`config.mk`:
```
export PLATFORM = ihp-sg13g2
export DESIGN_NAME = axil_uart_tx_flat
export DESIGN_NICKNAME = d
export VERILOG_FILES = /design/src/rtl/axil_uart_pkg.sv /design/src/rtl/axil_uart_tx_if.sv /design/src/rtl/axil_uart_tx_serializer.sv /design/src/rtl/axil_uart_tx.sv /design/src/flat_wrapper.sv
export SDC_FILE = /design/constraint.sdc
export NUM_CORES = 1
export LEC_CHECK = 0
export ABC_AREA = 1
export BUFFER_PORTS_ARGS = -buffer_cell sg13g2_buf_1
export CORE_MARGIN = 17
export CORE_UTILIZATION = 45
export CTS_CLUSTER_DIAMETER = 100
export DETAILED_ROUTE_END_ITERATION = 8
export PLACE_DENSITY = 0.73
export RECOVER_POWER = 50
export SLEW_MARGIN = 10
export SYNTH_ARGS = -nofsm -noshare
export SYNTH_HDL_FRONTEND = slang
export SYNTH_SLANG_ARGS = --single-unit
```
`constraint.sdc`:
```
create_clock -name clk -period 2.2 [get_ports clk]
set_input_delay 0.33 -clock clk [delete_from_list [all_inputs] [get_ports clk]]
set_output_delay 0.33 -clock clk [all_outputs]
set_load 0.005 [all_outputs]
```
`src/rtl/axil_uart_pkg.sv`:
```
// Shared definitions for the AXI4-Lite UART transmitter.
//   - Register word offsets (decoded from address bits [3:2])
//   - AXI response codes
//   - Serializer state encoding
package axil_uart_pkg;

  localparam logic [1:0] REG_TXDATA  = 2'd0;
  localparam logic [1:0] REG_STATUS  = 2'd1;
  localparam logic [1:0] REG_BAUDDIV = 2'd2;
  localparam logic [1:0] REG_IRQCTRL = 2'd3;

  localparam logic [1:0] RESP_OKAY   = 2'b00;
  localparam logic [1:0] RESP_SLVERR = 2'b10;

  typedef enum logic [1:0] {
    IDLE  = 2'd0,
    START = 2'd1,
    DATA  = 2'd2,
    STOP  = 2'd3
  } ser_state_e;

endpackage

```
`src/rtl/axil_uart_tx_if.sv`:
```
// AXI4-Lite bus bundle for the UART transmitter.
//   master : drives AW/W/AR valid+payload, B/R ready
//   slave  : drives AW/W/AR ready, B/R valid+payload
interface axil_uart_tx_if;
  logic [31:0] awaddr;
  logic        awvalid;
  logic        awready;
  logic [31:0] wdata;
  logic [3:0]  wstrb;
  logic        wvalid;
  logic        wready;
  logic [1:0]  bresp;
  logic        bvalid;
  logic        bready;
  logic [31:0] araddr;
  logic        arvalid;
  logic        arready;
  logic [31:0] rdata;
  logic [1:0]  rresp;
  logic        rvalid;
  logic        rready;

  modport master (
    output awaddr, awvalid, wdata, wstrb, wvalid, bready, araddr, arvalid, rready,
    input  awready, wready, bresp, bvalid, arready, rdata, rresp, rvalid
  );

  modport slave (
    input  awaddr, awvalid, wdata, wstrb, wvalid, bready, araddr, arvalid, rready,
    output awready, wready, bresp, bvalid, arready, rdata, rresp, rvalid
  );
endinterface

```
`src/rtl/axil_uart_tx_serializer.sv`:
```
// 8N1 serializer: IDLE -> START -> DATA(8 bits, LSB first) -> STOP.
// Ports:
//   clk, reset        clock, synchronous active-high reset
//   byte_valid_i/_ready_o/byte_data_i  byte handshake toward the FIFO
//   baud_div_i        bit period in clk cycles (>= 1), latched per frame
//   tx_o              registered serial line, idle high
//   busy_o            high in every state except IDLE
//   frame_done_o      high during the last cycle of a stop bit
module uart_tx_serializer
  import axil_uart_pkg::*;
(
  input  logic        clk,
  input  logic        reset,
  input  logic        byte_valid_i,
  input  logic [7:0]  byte_data_i,
  output logic        byte_ready_o,
  input  logic [15:0] baud_div_i,
  output logic        tx_o,
  output logic        busy_o,
  output logic        frame_done_o
);
  ser_state_e  state_q, state_d;
  logic [15:0] cnt_q, cnt_d;
  logic [15:0] div_q, div_d;
  logic [7:0]  shift_q, shift_d;
  logic [2:0]  bit_q, bit_d;
  logic        tx_q, tx_d;
  logic        period_end;

  assign period_end = (cnt_q == 16'd0);

  always_comb begin
    state_d      = state_q;
    cnt_d        = cnt_q;
    div_d        = div_q;
    shift_d      = shift_q;
    bit_d        = bit_q;
    byte_ready_o = 1'b0;

    unique case (state_q)
      IDLE: byte_ready_o = 1'b1;
      START: begin
        if (period_end) begin
          state_d = DATA;
          cnt_d   = div_q - 16'd1;
          bit_d   = 3'd0;
        end else begin
          cnt_d = cnt_q - 16'd1;
        end
      end
      DATA: begin
        if (period_end) begin
          cnt_d = div_q - 16'd1;
          if (bit_q == 3'd7) begin
            state_d = STOP;
          end else begin
            bit_d   = bit_q + 3'd1;
            shift_d = {1'b0, shift_q[7:1]};
          end
        end else begin
          cnt_d = cnt_q - 16'd1;
        end
      end
      STOP: begin
        if (period_end) begin
          // Last stop cycle: accept the next byte directly so frames run back to back.
          byte_ready_o = 1'b1;
          state_d      = IDLE;
        end else begin
          cnt_d = cnt_q - 16'd1;
        end
      end
      default: state_d = IDLE;
    endcase

    // Divisor is captured here so a mid-frame BAUDDIV write only affects later frames.
    if (byte_ready_o && byte_valid_i) begin
      state_d = START;
      shift_d = byte_data_i;
      div_d   = baud_div_i;
      cnt_d   = baud_div_i - 16'd1;
    end

    // Line level follows the next state so tx_q lines up with state_q.
    unique case (state_d)
      START:   tx_d = 1'b0;
      DATA:    tx_d = shift_d[0];
      default: tx_d = 1'b1;
    endcase
  end

  always_ff @(posedge clk) begin
    if (reset) begin
      state_q <= IDLE;
      cnt_q   <= 16'd0;
      div_q   <= 16'd1;
      shift_q <= 8'd0;
      bit_q   <= 3'd0;
      tx_q    <= 1'b1;
    end else begin
      state_q <= state_d;
      cnt_q   <= cnt_d;
      div_q   <= div_d;
      shift_q <= shift_d;
      bit_q   <= bit_d;
      tx_q    <= tx_d;
    end
  end

  assign tx_o         = tx_q;
  assign busy_o       = (state_q != IDLE);
  assign frame_done_o = (state_q == STOP) && period_end;

endmodule

```
`src/rtl/axil_uart_tx.sv`:
```
// AXI4-Lite slave UART transmitter: TX FIFO + baud-rate serializer.
// Registers (addr[3:2]): 0 TXDATA (W), 1 STATUS (R), 2 BAUDDIV (R/W), 3 IRQCTRL/unmapped.
// Ports:
//   clk, reset   clock, synchronous active-high reset
//   s_axi        AXI4-Lite slave bundle (axil_uart_tx_if.slave)
//   uart_tx      serial output, idle high
//   irq          interrupt (only when AXIL_UART_TX_IRQ_EN is defined)
// Optional feature macro: AXIL_UART_TX_IRQ_EN adds IRQCTRL at 0xC and the irq port.
module axil_uart_tx
  import axil_uart_pkg::*;
#(
  parameter int FIFO_DEPTH   = 8,
  parameter int BAUD_DIV_RST = 868
) (
  input  logic          clk,
  input  logic          reset,
  axil_uart_tx_if.slave s_axi,
  output logic          uart_tx
`ifdef AXIL_UART_TX_IRQ_EN
  ,
  output logic          irq
`endif
);
  localparam int PTR_W = $clog2(FIFO_DEPTH);
  localparam int LVL_W = PTR_W + 1;

  logic [7:0]       fifo_mem_q [FIFO_DEPTH];
  logic [PTR_W-1:0] wr_ptr_q, rd_ptr_q;
  logic [LVL_W-1:0] level_q;
  logic             fifo_full, fifo_empty, fifo_push, fifo_pop;
  logic [31:0]      level_ext;
  logic [3:0]       level_sat;
  logic [31:0]      status_word;

  logic [15:0] baud_q, baud_d;
  logic        bvalid_q, bvalid_d;
  logic [1:0]  bresp_q, bresp_d;
  logic        rvalid_q, rvalid_d;
  logic [1:0]  rresp_q, rresp_d;
  logic [31:0] rdata_q, rdata_d;
  logic        wr_hs, rd_hs;
  logic [1:0]  wr_reg, rd_reg;

  logic        ser_ready, ser_busy, ser_frame_done;

`ifdef AXIL_UART_TX_IRQ_EN
  logic irq_en_q, irq_en_d, irq_pend_q, irq_pend_d, irq_q;
`endif

  assign fifo_full  = (level_q == LVL_W'(FIFO_DEPTH));
  assign fifo_empty = (level_q == '0);
  assign fifo_pop   = ser_ready && !fifo_empty;
  assign level_ext  = 32'(level_q);
  assign level_sat  = (level_ext > 32'd15) ? 4'hF : level_ext[3:0];
  assign status_word = {24'd0, level_sat, 1'b0, fifo_empty, fifo_full, ser_busy};

  // AW and W are only ever accepted together; ready is held low in reset.
  assign wr_hs  = s_axi.awvalid && s_axi.wvalid && !bvalid_q && !reset;
  assign rd_hs  = s_axi.arvalid && !rvalid_q && !reset;
  assign wr_reg = s_axi.awaddr[3:2];
  assign rd_reg = s_axi.araddr[3:2];

  always_comb begin
    bvalid_d  = bvalid_q;
    bresp_d   = bresp_q;
    baud_d    = baud_q;
    fifo_push = 1'b0;
    if (bvalid_q && s_axi.bready) bvalid_d = 1'b0;
    if (wr_hs) begin
      bvalid_d = 1'b1;
      bresp_d  = RESP_OKAY;
      case (wr_reg)
        REG_TXDATA: begin
          // Full is sampled before any same-cycle pop, so a push into a full FIFO is dropped.
          if (s_axi.wstrb[0]) begin
            if (fifo_full) bresp_d = RESP_SLVERR;
            else           fifo_push = 1'b1;
          end
        end
        REG_STATUS: bresp_d = RESP_OKAY;
        REG_BAUDDIV: begin
          // Lane 0 gates the whole 16-bit divisor; zero would stall the counter.
          if (s_axi.wstrb[0])
            baud_d = (s_axi.wdata[15:0] == 16'd0) ? 16'd1 : s_axi.wdata[15:0];
        end
        default: begin
`ifdef AXIL_UART_TX_IRQ_EN
          bresp_d = RESP_OKAY;
`else
          bresp_d = RESP_SLVERR;
`endif
        end
      endcase
    end
  end

  always_comb begin
    rvalid_d = rvalid_q;
    rresp_d  = rresp_q;
    rdata_d  = rdata_q;
    if (rvalid_q && s_axi.rready) rvalid_d = 1'b0;
    if (rd_hs) begin
      rvalid_d = 1'b1;
      rresp_d  = RESP_OKAY;
      rdata_d  = 32'd0;
      case (rd_reg)
        REG_TXDATA:  rdata_d = 32'd0;
        REG_STATUS:  rdata_d = status_word;
        REG_BAUDDIV: rdata_d = {16'd0, baud_q};
        default: begin
`ifdef AXIL_UART_TX_IRQ_EN
          rdata_d = {30'd0, irq_pend_q, irq_en_q};
`else
          rresp_d = RESP_SLVERR;
`endif
        end
      endcase
    end
  end

  // Storage has no reset; the pointers and level define what is valid.
  always_ff @(posedge clk) begin
    if (fifo_push) fifo_mem_q[wr_ptr_q] <= s_axi.wdata[7:0];
  end

  always_ff @(posedge clk) begin
    if (reset) begin
      wr_ptr_q <= '0;
      rd_ptr_q <= '0;
      level_q  <= '0;
      baud_q   <= 16'(BAUD_DIV_RST);
      bvalid_q <= 1'b0;
      bresp_q  <= RESP_OKAY;
      rvalid_q <= 1'b0;
      rresp_q  <= RESP_OKAY;
      rdata_q  <= 32'd0;
    end else begin
      if (fifo_push) wr_ptr_q <= wr_ptr_q + 1'b1;
      if (fifo_pop)  rd_ptr_q <= rd_ptr_q + 1'b1;
      case ({fifo_push, fifo_pop})
        2'b10:   level_q <= level_q + 1'b1;
        2'b01:   level_q <= level_q - 1'b1;
        default: level_q <= level_q;
      endcase
      baud_q   <= baud_d;
      bvalid_q <= bvalid_d;
      bresp_q  <= bresp_d;
      rvalid_q <= rvalid_d;
      rresp_q  <= rresp_d;
      rdata_q  <= rdata_d;
    end
  end

  // The serializer latches the head byte in the same cycle it pops, so the
  // head entry is read combinationally from the small FIFO array.
  uart_tx_serializer u_ser (
    .clk          (clk),
    .reset        (reset),
    .byte_valid_i (!fifo_empty),
    .byte_data_i  (fifo_mem_q[rd_ptr_q]),
    .byte_ready_o (ser_ready),
    .baud_div_i   (baud_q),
    .tx_o         (uart_tx),
    .busy_o       (ser_busy),
    .frame_done_o (ser_frame_done)
  );

`ifdef AXIL_UART_TX_IRQ_EN
  always_comb begin
    irq_en_d   = irq_en_q;
    irq_pend_d = irq_pend_q;
    if (wr_hs && (wr_reg == REG_IRQCTRL) && s_axi.wstrb[0]) begin
      irq_en_d = s_axi.wdata[0];
      if (s_axi.wdata[1]) irq_pend_d = 1'b0;
    end
    // Serializer drops to IDLE with nothing queued: a set beats a same-cycle clear.
    if (ser_frame_done && fifo_empty) irq_pend_d = 1'b1;
  end

  always_ff @(posedge clk) begin
    if (reset) begin
      irq_en_q   <= 1'b0;
      irq_pend_q <= 1'b0;
      irq_q      <= 1'b0;
    end else begin
      irq_en_q   <= irq_en_d;
      irq_pend_q <= irq_pend_d;
      irq_q      <= irq_en_d & irq_pend_d;
    end
  end

  assign irq = irq_q;
`else
  logic unused_frame_done;
  assign unused_frame_done = ser_frame_done;
`endif

  logic unused_bits;
  assign unused_bits = ^{s_axi.awaddr[31:4], s_axi.awaddr[1:0], s_axi.araddr[31:4],
                         s_axi.araddr[1:0], s_axi.wdata[31:16], s_axi.wstrb[3:1]};

  assign s_axi.awready = wr_hs;
  assign s_axi.wready  = wr_hs;
  assign s_axi.bvalid  = bvalid_q;
  assign s_axi.bresp   = bresp_q;
  assign s_axi.arready = rd_hs;
  assign s_axi.rvalid  = rvalid_q;
  assign s_axi.rresp   = rresp_q;
  assign s_axi.rdata   = rdata_q;

endmodule

```
`src/flat_wrapper.sv`:
```
// flat-port wrapper written by rule: the top's interface ports become plain ports
module axil_uart_tx_flat import axil_uart_pkg::*;
#(
  parameter int FIFO_DEPTH   = 8,
  parameter int BAUD_DIV_RST = 868
)
  (clk, reset, uart_tx, s_axi_awaddr, s_axi_awvalid, s_axi_wdata, s_axi_wstrb, s_axi_wvalid, s_axi_bready, s_axi_araddr, s_axi_arvalid, s_axi_rready, s_axi_awready, s_axi_wready, s_axi_bresp, s_axi_bvalid, s_axi_arready, s_axi_rdata, s_axi_rresp, s_axi_rvalid);
  axil_uart_tx_if s_axi_i ();
  input  logic clk;
  input  logic reset;
  output logic uart_tx;
  input wire logic [$bits(s_axi_i.awaddr)-1:0] s_axi_awaddr;
  input wire logic [$bits(s_axi_i.awvalid)-1:0] s_axi_awvalid;
  input wire logic [$bits(s_axi_i.wdata)-1:0] s_axi_wdata;
  input wire logic [$bits(s_axi_i.wstrb)-1:0] s_axi_wstrb;
  input wire logic [$bits(s_axi_i.wvalid)-1:0] s_axi_wvalid;
  input wire logic [$bits(s_axi_i.bready)-1:0] s_axi_bready;
  input wire logic [$bits(s_axi_i.araddr)-1:0] s_axi_araddr;
  input wire logic [$bits(s_axi_i.arvalid)-1:0] s_axi_arvalid;
  input wire logic [$bits(s_axi_i.rready)-1:0] s_axi_rready;
  output wire logic [$bits(s_axi_i.awready)-1:0] s_axi_awready;
  output wire logic [$bits(s_axi_i.wready)-1:0] s_axi_wready;
  output wire logic [$bits(s_axi_i.bresp)-1:0] s_axi_bresp;
  output wire logic [$bits(s_axi_i.bvalid)-1:0] s_axi_bvalid;
  output wire logic [$bits(s_axi_i.arready)-1:0] s_axi_arready;
  output wire logic [$bits(s_axi_i.rdata)-1:0] s_axi_rdata;
  output wire logic [$bits(s_axi_i.rresp)-1:0] s_axi_rresp;
  output wire logic [$bits(s_axi_i.rvalid)-1:0] s_axi_rvalid;
  assign s_axi_i.awaddr = s_axi_awaddr;
  assign s_axi_i.awvalid = s_axi_awvalid;
  assign s_axi_i.wdata = s_axi_wdata;
  assign s_axi_i.wstrb = s_axi_wstrb;
  assign s_axi_i.wvalid = s_axi_wvalid;
  assign s_axi_i.bready = s_axi_bready;
  assign s_axi_i.araddr = s_axi_araddr;
  assign s_axi_i.arvalid = s_axi_arvalid;
  assign s_axi_i.rready = s_axi_rready;
  assign s_axi_awready = s_axi_i.awready;
  assign s_axi_wready = s_axi_i.wready;
  assign s_axi_bresp = s_axi_i.bresp;
  assign s_axi_bvalid = s_axi_i.bvalid;
  assign s_axi_arready = s_axi_i.arready;
  assign s_axi_rdata = s_axi_i.rdata;
  assign s_axi_rresp = s_axi_i.rresp;
  assign s_axi_rvalid = s_axi_i.rvalid;
  axil_uart_tx #(.FIFO_DEPTH(FIFO_DEPTH), .BAUD_DIV_RST(BAUD_DIV_RST)) u_core (.clk(clk), .reset(reset), .s_axi(s_axi_i), .uart_tx(uart_tx));
endmodule
```
==> flow_metrics.env, run 1 <==
export IMPL_clock_tree_htree_level_count=5
export IMPL_required_ns=2.44
export IMPL_dieArea_um2=45840
export IMPL_synth_mux_area_fraction_pct=0.1243
export IMPL_dieHeight_um=214.1
export IMPL_dr_first_iter_drc_count=310
export IMPL_grt_usage_pct=8.294
export IMPL_synth_simple_gate_area_share_pct=16.99
export IMPL_netlist_instances=962
export IMPL_max_fanout_violation_count=1
export IMPL_buffer_ports_inserted=51
export IMPL_p_sw_share_pct=24.07
export IMPL_critical_path_arrival_ns=2.39
export IMPL_post_drt_via_cell_ratio=5.643
export IMPL_total_internal_power_mw=7.301
export IMPL_route_detailed_wl_per_inst_um=22.63
export IMPL_seqPwrFrac_pct=47.6
export IMPL_maxCapViolations=0
export IMPL_metal2_length_um=15140
export IMPL_min_from="s_axi_bready"
export IMPL_final_worst_hold_slack_ns=0.1066
export IMPL_syn_mean_instance_area_um2=15.17
export IMPL_timing_worst_slew_pin_value_ns=0.3452
export IMPL_timing_max_transition_violations_final=0
export IMPL_cp_buffers_inverters=5
export IMPL_synth_comb_area_leader="compound AO/OA/AOI/OAI gates"
export IMPL_postPlaceCellArea_um2=16390
export IMPL_antennaDiodeCount=0
export IMPL_globalplace_congestion=0.4993
export IMPL_drt_pass1_iterations=5
export IMPL_slowest_delay_ns=0.20
export IMPL_compound_gate_fraction_of_synth_area_pct=19.53
export IMPL_sort_of_element_at_the_start_of_the_critical_path="flip-flop"
export IMPL_final_core_util_pct=56.68
export IMPL_critPathSlowestCell="dfrbpq_1"
export IMPL_netlist_area_leader_share_pct=53.37
export IMPL_grt_overflow=0
export IMPL_tapCellCount=0
export IMPL_outcome="finished, violations left"
export IMPL_final_min_clock_period_ns=2.144
export IMPL_combPwrFrac_pct=20.0
export IMPL_power_share_clock_pct=32.4
export IMPL_ant_nets=0
export IMPL_synth_area_leader_cell="dfrbpq_1"
export IMPL_number_of_global_route_vias_before_repair=7225
export IMPL_synth_cell_area_um2=14600
export IMPL_synthXorXnorAreaFrac_pct=2.188
export IMPL_wire_length_of_the_first_global_routing_pass_um=44720
export IMPL_cp_cell_sequence="inv_1, nand3_1, nor3_2, nand3_1, nor3_2, nand3_1, nor3_2, nand3_1, nand2_2, buf_2, nand4_1, buf_2, buf_1, o21ai_1, nand2_1, buf_1, a21oi_1"
export IMPL_timing_fmax_mhz=466.5
export IMPL_max_clock_buf_depth=3
export IMPL_crit_path_end_kind="flip-flop"
export IMPL_place_detailed_instances=1213
export IMPL_ioPinCount=149
export IMPL_pre_cts_ws_ns=0.09416
export IMPL_postSynthRegisterBits=159
export IMPL_synth_warnings=1
export IMPL_timing_final_crit_share_pct=97.45
export IMPL_die_width_um=214.1
export IMPL_biggest_area_contributors_in_the_synthesized_netlist="dfrbpq_1 53%, o21ai_1 8.9%, nand2_1 8.0%"
export IMPL_floorplan_core_area_um2=31890
export IMPL_synth_cell_types=32
export IMPL_rsz0062_at_grt="true"
export IMPL_worstHoldPathType="primary input to flip-flop"
export IMPL_dr_total_vias=7189
export IMPL_synth_commonest_cells="160 x nand2_1, 159 x dfrbpq_1, 143 x o21ai_1"
export IMPL_drc_errors=0
export IMPL_pin_count_of_the_biggest_net_entering_global_routing=17
export IMPL_worst_setup_hold_path_clk_slew_ns=0.02
export IMPL_fp_row_count=47
export IMPL_totalNegativeSetupSlack_ns=0
export IMPL_fin_nets=1382
export IMPL_synth_flop_cell="dfrbpq_1"
export IMPL_fin_total_pwr_mw=9.618
export IMPL_drive_above_1_share_pct=8.163
export IMPL_power_density_nw_per_um2=532.0
export IMPL_max_clock_skew_ns=0.006274
export IMPL_holdBufCountCts=0
export IMPL_power_switching_mw=2.315
export IMPL_cts_buffers_inserted=49
export IMPL_antenna_found_initial=0
export IMPL_violations="max-fanout violations"
export IMPL_setup_viol=0
export IMPL_wirelength_um=28830
export IMPL_synth_seq_area_share_pct=53.37
export IMPL_vdd_drop_max_uv=10220
export IMPL_final_area_um2=18080
export IMPL_tritoncts_num_sinks=159
export IMPL_worst_path_most_repeated_cell="nand3_1"
export IMPL_crit_start="u_core.u_ser.cnt_q[2]$_SDFFE_PP0P_"
export IMPL_clock_tree_from_tritoncts="done"
export IMPL_timing_rr_start="u_core.u_ser.cnt_q[2]$_SDFFE_PP0P_"
export IMPL_detailroute_wirelength_metal3_um=12810
export IMPL_wl_metal4_um=875
export IMPL_synth_most_common_cell="nand2_1"
export IMPL_place_detailed_hpwl_um=22070
export IMPL_clkLatencyLatePin_ns=0.37
export IMPL_fillerInstances=1719
export IMPL_maxSlewHeadroom_pct=86.23
export IMPL_path_delay_family="simple AND/OR/NAND/NOR gates"
export IMPL_layout_area_overhead_vs_synth_pct=23.85
export IMPL_crit_path_category="flip-flop to flip-flop"
export IMPL_finalNonFillerCells=1274
export IMPL_finalWorstSetupSlack_ns=0.05618
export IMPL_initial_utilization_pct=45.77
export IMPL_p_leak_nw=961.8
export IMPL_hold_violations=0
export IMPL_worst_path_max_fanout=3
export IMPL_clk_root_buffer_cell="buf_8"
cell usage in the layout, fill, tap and decap left out, types with 16 or more instances in the layout:
| master | n |
|---|---|
| nor3_1 | 20 |
| xnor2_1 | 18 |
| tielo | 18 |
| a22oi_1 | 28 |
| o21ai_1 | 143 |
| a21oi_1 | 116 |
| buf_1 | 140 |
| nor2_1 | 48 |
| tiehi | 159 |
| dfrbpq_1 | 157 |
| nand3_1 | 35 |
| nand2_1 | 152 |
| inv_1 | 96 |
| buf_16 | 16 |
| buf_8 | 35 |
final timing paths:
check,to,slack [ns],cells after the start
setup / recovery,u_core.level_q[1]$_SDFFE_PP0P_,0.06,17
hold / removal,u_core.s_axi.bvalid$_SDFFE_PP0P_,0.11,2
setup reg to reg,u_core.level_q[1]$_SDFFE_PP0P_,0.06,17
hold reg to reg,u_core.rd_ptr_q[2]$_SDFFE_PP0P_,0.28,1
layout make-up:
| cell class | instances | area, µm² | share of cell area (%) |
|---|---|---|---|
| clock buffer | 49 | 1504 | 8.320 |
| clock inverter | 1 | 5.443 | 0.03011 |
| inverter | 100 | 553.4 | 3.061 |
| multi-input combinational | 632 | 5732 | 31.70 |
| sequential | 159 | 7793 | 43.11 |
| tie | 177 | 1285 | 7.106 |
| timing repair buffer | 156 | 1207 | 6.674 |
timing repair:
action                                  4_1_cts  5_1_grt
setup buffers                                 0       11
endpoints found under the setup margin        0       36
endpoints found under the hold margin         0        0
gates resized for setup                       0       30
cells by family (layout without fill, tap and decap cells):
| logic type | count (synthesis) | in the layout |
|---|---|---|
| AND/OR/NAND/NOR | 307 | 307 |
| AO/OA/AOI/OAI | 302 | 302 |
| buffers and inverters | 169 | 306 |
| flip-flops | 159 | 159 |
| XOR/XNOR | 22 | 22 |
| other | 2 | 177 |
| multiplexers | 1 | 1 |
power groups by stage:
| stage | clock network [mW] | logic [mW] | registers [mW] |
|---|---|---|---|
| after floorplan | 0 | 1.32 | 4.56 |
| after global placement | 0 | 1.73 | 4.60 |
| after detailed placement | 0 | 1.76 | 4.61 |
| after CTS | 3.13 | 1.78 | 4.58 |
| after global routing | 3.27 | 2.13 | 4.60 |
| final | 3.11 | 1.92 | 4.58 |
registers in the layout, indices dropped and copies added, names as in the netlist, 4 cells and up, named ones only:
name,flops
u_core.u_ser.cnt_q,16
u_core.level_q,4
u_core.u_ser.div_q,16
u_core.fifo_mem_q,64
u_core.u_ser.shift_q,8
u_core.s_axi.rdata,16
u_core.baud_q,16
routing by layer:
metal / track usage [%] / vias up / part of all wire (%)
Metal5: 0 / - / 0
Metal4: 0.2218 / 0 / 3.0
Metal3: 13.69 / 154 / 44
Metal2: 19.90 / 3253 / 53
Metal1: - / 3782 / -
No activity file was read; power rests on OpenSTA's default activity.
==> run 2: changes to the inputs <==
Settings changed: BUFFER_PORTS_ARGS -buffer_cell sg13g2_buf_1 to -buffer_cell sg13g2_buf_2.
Clock period 2.2 ns to 1.73 ns, I/O delays scaled along.
==> run 2 against run 1 <==
Effect of this change:
- the run ends with max-fanout violations, negative setup slack unresolved
- clock-buffer cell count grew 1
- first-iteration DRC count grew 28%
- worst hold slack lost 0.070 ns
- utilization grew 4.5 points
- maximum frequency grew 8.9%
- cell count grew 6.0%
- critical path depth grew 1
- sequential share of layout area shrank 3.2 points
- clock power grew 28%
- register-to-register slack lost 0.29 ns
==> flow_metrics.env, run 2 (synthesized netlist as in run 1, its figures left out) <==
export IMPL_outcome="finished, violations left"
export IMPL_violations="max-fanout violations, negative setup slack"
export IMPL_worstHoldPathType="primary input to flip-flop"
export IMPL_dieArea_um2=45840
export IMPL_crit_path_end_kind="flip-flop"
export IMPL_postPlaceCellArea_um2=17140
export IMPL_dr_first_iter_drc_count=398
export IMPL_final_min_clock_period_ns=1.968
export IMPL_fin_nets=1457
export IMPL_ant_nets=0
export IMPL_maxSlewHeadroom_pct=89.11
export IMPL_drc_errors=0
export IMPL_hold_violations=0
export IMPL_setup_viol=55
export IMPL_clock_tree_htree_level_count=5
export IMPL_fillerInstances=1603
export IMPL_maxCapViolations=0
export IMPL_total_internal_power_mw=10.36
export IMPL_timing_max_transition_violations_final=0
export IMPL_p_leak_nw=913.2
export IMPL_power_density_nw_per_um2=701.4
export IMPL_p_sw_share_pct=24.29
export IMPL_grt_overflow=0
export IMPL_antennaDiodeCount=0
export IMPL_wire_length_of_the_first_global_routing_pass_um=46100
export IMPL_route_detailed_wl_per_inst_um=22.22
export IMPL_initial_utilization_pct=45.77
export IMPL_post_drt_via_cell_ratio=5.487
export IMPL_totalNegativeSetupSlack_ns=-9.180
export IMPL_crit_path_category="flip-flop to flip-flop"
export IMPL_dieHeight_um=214.1
export IMPL_max_clock_skew_ns=0.006635
export IMPL_timing_final_crit_share_pct=113.8
export IMPL_finalNonFillerCells=1350
export IMPL_seqPwrFrac_pct=42.5
export IMPL_rsz0062_at_grt="true"
export IMPL_tapCellCount=0
export IMPL_buffer_ports_inserted=51
export IMPL_drt_pass1_iterations=4
export IMPL_final_area_um2=19510
export IMPL_finalWorstSetupSlack_ns=-0.2385
export IMPL_antenna_found_initial=0
export IMPL_worst_setup_hold_path_clk_slew_ns=0.03
export IMPL_vdd_drop_max_uv=61690
export IMPL_seqCellArea_um2=7791
export IMPL_clock_tree_from_tritoncts="done"
export IMPL_tritoncts_num_sinks=159
export IMPL_power_switching_mw=3.324
export IMPL_holdBufCountCts=0
export IMPL_worst_path_max_fanout=3
export IMPL_place_detailed_hpwl_um=22210
export IMPL_power_share_clock_pct=29.2
export IMPL_required_ns=1.98
export IMPL_clk_root_buffer_cell="buf_8"
export IMPL_layout_area_overhead_vs_synth_pct=33.65
export IMPL_timing_worst_slew_pin_value_ns=0.2730
export IMPL_critical_path_arrival_ns=2.22
export IMPL_ioPinCount=149
export IMPL_grt_usage_pct=8.643
export IMPL_die_width_um=214.1
export IMPL_mostFrequentLayoutCells="159 x tiehi, 158 x dfrbpq_1, 158 x buf_1, 145 x nand2_1, 143 x o21ai_1"
export IMPL_leading_cell_type_in_the_layout_fill_and_taps_excluded="tiehi"
export IMPL_fp_row_count=47
export IMPL_globalplace_congestion=0.5089
export IMPL_timing_fmax_mhz=508.0
export IMPL_cts_buffers_inserted=49
export IMPL_pin_count_of_the_biggest_net_entering_global_routing=17
export IMPL_fin_total_pwr_mw=13.68
export IMPL_clkLatencyLatePin_ns=0.37
export IMPL_combPwrFrac_pct=28.3
export IMPL_wirelength_um=30000
export IMPL_sort_of_element_at_the_start_of_the_critical_path="flip-flop"
export IMPL_max_fanout_violation_count=1
export IMPL_drive_above_1_share_pct=14.74
export IMPL_max_clock_buf_depth=3
export IMPL_floorplan_core_area_um2=31890
export IMPL_number_of_global_route_vias_before_repair=7328
export IMPL_place_detailed_instances=1272
export IMPL_registers_top_by_ff_count="u_core.fifo_mem_q"
export IMPL_dr_total_vias=7407
export IMPL_multi_input_area_um2=5893
export IMPL_largest_register_ffs=64
-- run 2: what timing repair did --
| item | CTS | global route |
|---|---|---|
| pin swaps | 13 | 12 |
| resized for setup | 56 | 42 |
| setup buffers | 17 | 14 |
| setup endpoints to repair | 52 | 56 |
-- run 2: final cells by class --
cell class                 count  area share (%)
tie                          177           6.585
timing repair buffer         231           12.43
inverter                     100           3.069
multi-input combinational    632           30.21
clock buffer                  50           7.747
sequential                   159           39.94
clock inverter                 1         0.02790
-- run 2: final timing paths --
kind / startpoint / endpoint / depth (start not counted) / slack (ns)
setup / recovery: u_core.u_ser.cnt_q[0]$_SDFFE_PP0P_ / u_core.level_q[3]$_SDFFE_PP0P_ / 18 / -0.24
hold / removal: s_axi_rready / u_core.s_axi.rvalid$_SDFFE_PP0P_ / 2 / 0.04
setup reg to reg: u_core.u_ser.cnt_q[0]$_SDFFE_PP0P_ / u_core.level_q[3]$_SDFFE_PP0P_ / 18 / -0.24
hold reg to reg: u_core.fifo_mem_q[0][3]$_DFFE_PP_ / u_core.fifo_mem_q[0][3]$_DFFE_PP_ / 2 / 0.29
-- run 2: metrics by stage --
stage	utilization (%)	worst slack, ns	hold WS (ns)
global route	61.17	-0.4369	0.01317
detailed placement	53.75	-0.2601	0.2806
global placement	53.75	-0.1793	0.2773
CTS	60.17	-0.1895	0.01452
floorplan	-	-0.2911	0.2572
finish	61.17	-0.2385	0.03681
-- run 2: worst max-delay path, stage by stage, from the launching register on --
cell,delay [ns]
dfrbpq_2,0.18
nor2_2,0.07
nand3_1,0.11
nor3_2,0.11
nand3_1,0.13
nor3_2,0.12
nand3_1,0.15
nor3_2,0.12
nand3_1,0.13
nand2_2,0.07
buf_2,0.09
nand4_1,0.09
buf_4,0.12
nand2_2,0.05
inv_2,0.04
nor2_2,0.06
nand3_1,0.10
nand2_1,0.08
nor2_2,0.03
-- run 2: power groups by stage --
stage | registers, mW | logic, mW | clock network (mW)
finish | 5.82 | 3.87 | 3.99
global route | 5.85 | 4.18 | 4.20
CTS | 5.81 | 3.35 | 4.02
detailed placement | 5.85 | 2.70 | 0
global placement | 5.84 | 2.66 | 0
floorplan | 5.80 | 1.96 | 0
-- run 2: layer usage --
metal	routed length, µm	GRT usage (%)	share of wire, %
Metal3	12770	13.78	43
Metal4	1103	0.03857	3.7
Metal5	0	0	0
Metal2	16120	21.56	54
==> run 3: changes to the inputs <==
Settings changed: CELL_PAD_IN_SITES_DETAIL_PLACEMENT from default to 0, CELL_PAD_IN_SITES_GLOBAL_PLACEMENT from default to 1, CORE_UTILIZATION 45 to 40, PLACE_DENSITY 0.73 to 0.81, SKIP_LAST_GASP from default to 1.
==> run 3 against run 2 <==
Effect of this change:
- the run still ends with max-fanout violations, negative setup slack unresolved
- sequential power about the same
- sequential share of layout area increased by 0.73 points
- utilization decreased by 8.0 points
- combinational power decreased by 19%
- first-iteration DRC count decreased by 20%
- sequential cell count unchanged
- die area increased by 10%
- maximum frequency decreased by 0.92%
- clock power about the same
- largest power group unchanged
- total power decreased by 5.2%
- clock-buffer cell count unchanged
- register-to-register slack got worse by 0.02 ns
==> flow_metrics.env, run 3 (synthesized netlist as in run 1, its figures left out) <==
export IMPL_detailroute_wirelength_metal3_um=13780
export IMPL_initial_utilization_pct=40.53
export IMPL_outcome="finished, violations left"
export IMPL_worst_path_max_fanout=7
export IMPL_leading_cell_type_in_the_layout_fill_and_taps_excluded="buf_1"
export IMPL_final_worst_hold_slack_ns=0.02995
export IMPL_p_leak_nw=1155
export IMPL_cts_buffers_inserted=49
export IMPL_timing_rr_start="u_core.u_ser.cnt_q[0]$_SDFFE_PP0P_"
export IMPL_pre_cts_ws_ns=-0.2060
export IMPL_timing_fmax_mhz=503.3
export IMPL_cp_cell_sequence="nor2_2, nand3_1, buf_1, nor3_2, nand3_1, nor3_2, nand3_1, nor3_2, nand3_1, nand2_2, nand3_1, buf_4, inv_4, buf_8, a21oi_1, nand2_1, a21oi_1"
export IMPL_fin_nets=1470
export IMPL_timing_max_transition_violations_final=0
export IMPL_place_detailed_hpwl_um=22450
export IMPL_r2r_slack_ns=-0.26
export IMPL_wirelength_um=29750
export IMPL_fillerInstances=2057
export IMPL_timing_worst_slew_pin_value_ns=0.3962
export IMPL_critical_path_arrival_ns=2.23
export IMPL_crit_path_end_kind="flip-flop"
export IMPL_antenna_found_initial=0
export IMPL_worst_path_most_repeated_cell="nand3_1"
export IMPL_dr_total_vias=7267
export IMPL_wire_length_of_the_first_global_routing_pass_um=47420
export IMPL_antennaDiodeCount=0
export IMPL_number_of_global_route_vias_before_repair=7582
export IMPL_die_width_um=225.0
export IMPL_required_ns=1.97
export IMPL_mostFrequentLayoutCells="181 x buf_1, 159 x tiehi, 158 x dfrbpq_1, 153 x nand2_1, 143 x o21ai_1"
export IMPL_ioPinCount=149
export IMPL_timing_reg2reg_worst_path_depth=17
export IMPL_hold_violations=0
export IMPL_slowest_delay_ns=0.18
export IMPL_max_fanout_violation_count=1
export IMPL_metal2_length_um=15230
export IMPL_crit_path_category="flip-flop to flip-flop"
export IMPL_max_clock_skew_ns=0.005742
export IMPL_drt_pass1_iterations=5
export IMPL_drc_errors=0
export IMPL_clk_root_buffer_cell="buf_8"
export IMPL_max_clock_buf_depth=3
export IMPL_dieArea_um2=50640
export IMPL_registers_top_by_ff_count="u_core.fifo_mem_q"
export IMPL_grt_overflow=0
export IMPL_vdd_drop_max_uv=17470
export IMPL_largest_register_ffs=64
export IMPL_buffer_ports_inserted=51
export IMPL_totalNegativeSetupSlack_ns=-11.26
export IMPL_path_delay_family="simple AND/OR/NAND/NOR gates"
export IMPL_worstHoldPathType="primary input to flip-flop"
export IMPL_maxSlewHeadroom_pct=84.20
export IMPL_finalWorstSetupSlack_ns=-0.2567
export IMPL_tapCellCount=0
export IMPL_drive_above_1_share_pct=12.69
export IMPL_grt_usage_pct=7.947
export IMPL_dr_first_iter_drc_count=319
export IMPL_crit_path_to="u_core.u_ser.cnt_q[15]$_SDFFE_PP0P_"
export IMPL_clkLatencyLatePin_ns=0.37
export IMPL_violations="max-fanout violations, negative setup slack"
export IMPL_setup_viol=56
export IMPL_critPathSlowestCell="dfrbpq_2"
export IMPL_power_density_nw_per_um2=677.1
export IMPL_rsz0062_at_grt="true"
export IMPL_fp_row_count=50
export IMPL_crit_start="u_core.u_ser.cnt_q[0]$_SDFFE_PP0P_"
export IMPL_cp_num_cells=17
export IMPL_floorplan_core_area_um2=36020
export IMPL_dieHeight_um=225.0
export IMPL_clock_tree_htree_level_count=5
export IMPL_route_detailed_wl_per_inst_um=21.82
export IMPL_maxCapViolations=0
export IMPL_worst_setup_hold_path_clk_slew_ns=0.03
export IMPL_pin_count_of_the_biggest_net_entering_global_routing=17
export IMPL_globalplace_congestion=0.5151
export IMPL_layout_area_overhead_vs_synth_pct=31.24
export IMPL_cp_buffers_inverters=4
export IMPL_fin_total_pwr_mw=12.97
export IMPL_final_min_clock_period_ns=1.987
export IMPL_post_drt_via_cell_ratio=5.332
export IMPL_final_core_util_pct=53.19
export IMPL_holdBufCountCts=0
export IMPL_worstReg2RegEnd="u_core.u_ser.cnt_q[15]$_SDFFE_PP0P_"
export IMPL_wl_metal4_um=729
export IMPL_clock_tree_from_tritoncts="done"
export IMPL_timing_final_crit_share_pct=114.8
export IMPL_ant_nets=0
export IMPL_sort_of_element_at_the_start_of_the_critical_path="flip-flop"
export IMPL_tritoncts_num_sinks=159
==> run 3: cell types whose count changed in the layout (fill, tap and decap cells not counted), moves of 6 or more <==
| cell | delta |
|---|---|
| buf_4 | +7 |
| buf_1 | +23 |
| nand2_1 | +8 |
| nand2_2 | -8 |
| buf_16 | -8 |
| buf_8 | -6 |
==> run 3: routing by layer <==
metal	track usage [%]	share of wire, %
Metal2	18.50	51
Metal3	13.69	46
Metal4	0.08638	2.5
Metal5	0	0
==> run 3: how the worst min path moves through the flow <==
| stage | depth (start not counted) | start | endpoint | slack (ns) |
|---|---|---|---|---|
| after global placement | 2 | u_core.fifo_mem_q[6][1]$_DFFE_PP_ | u_core.fifo_mem_q[6][1]$_DFFE_PP_ | 0.28 |
| after CTS | 2 | s_axi_bready | u_core.s_axi.bvalid$_SDFFE_PP0P_ | 0.01 |
| after detailed placement | 2 | u_core.u_ser.bit_q[2]$_SDFFE_PP0P_ | u_core.u_ser.bit_q[2]$_SDFFE_PP0P_ | 0.28 |
| after floorplan | 1 | u_core.rd_ptr_q[2]$_SDFFE_PP0P_ | flip-flop | 0.26 |
| final | 2 | s_axi_bready | u_core.s_axi.bvalid$_SDFFE_PP0P_ | 0.03 |
| after global routing | 2 | s_axi_rready | u_core.s_axi.rvalid$_SDFFE_PP0P_ | 0.02 |
==> run 3: where the power goes <==
group,internal (mW),switching [mW],total (mW)
Combinational,1.42,1.73,3.15
Sequential,5.62,0.205,5.83
Clock,2.75,1.24,3.99
==> run 3: through the flow <==
stage | instance area (µm²) | std cells
3_5_place_dp | 17120 | 1276
3_3_place_gp | 17120 | 1276
6_report | 19160 | 1363
5_1_grt | 19160 | 1363
2_1_floorplan | 16080 | 1137
4_1_cts | 19030 | 1359
==> run 3: cell type report <==
type,count,area [µm²],area share [%]
Sequential cell,159,7791,40.67
Multi-Input combinational cell,632,5822,30.39
Inverter,100,580.6,3.031
Tie cell,177,1285,6.706
Clock buffer,50,1511,7.890
Timing Repair Buffer,244,2161,11.28
Clock inverter,1,5.443,0.02841
==> run 3: what timing repair did <==
action	4_1_cts	5_1_grt
hold endpoints to repair	0	0
endpoints found under the setup margin	56	64
setup buffers	36	9
pin swaps	10	12
gates resized for setup	32	26
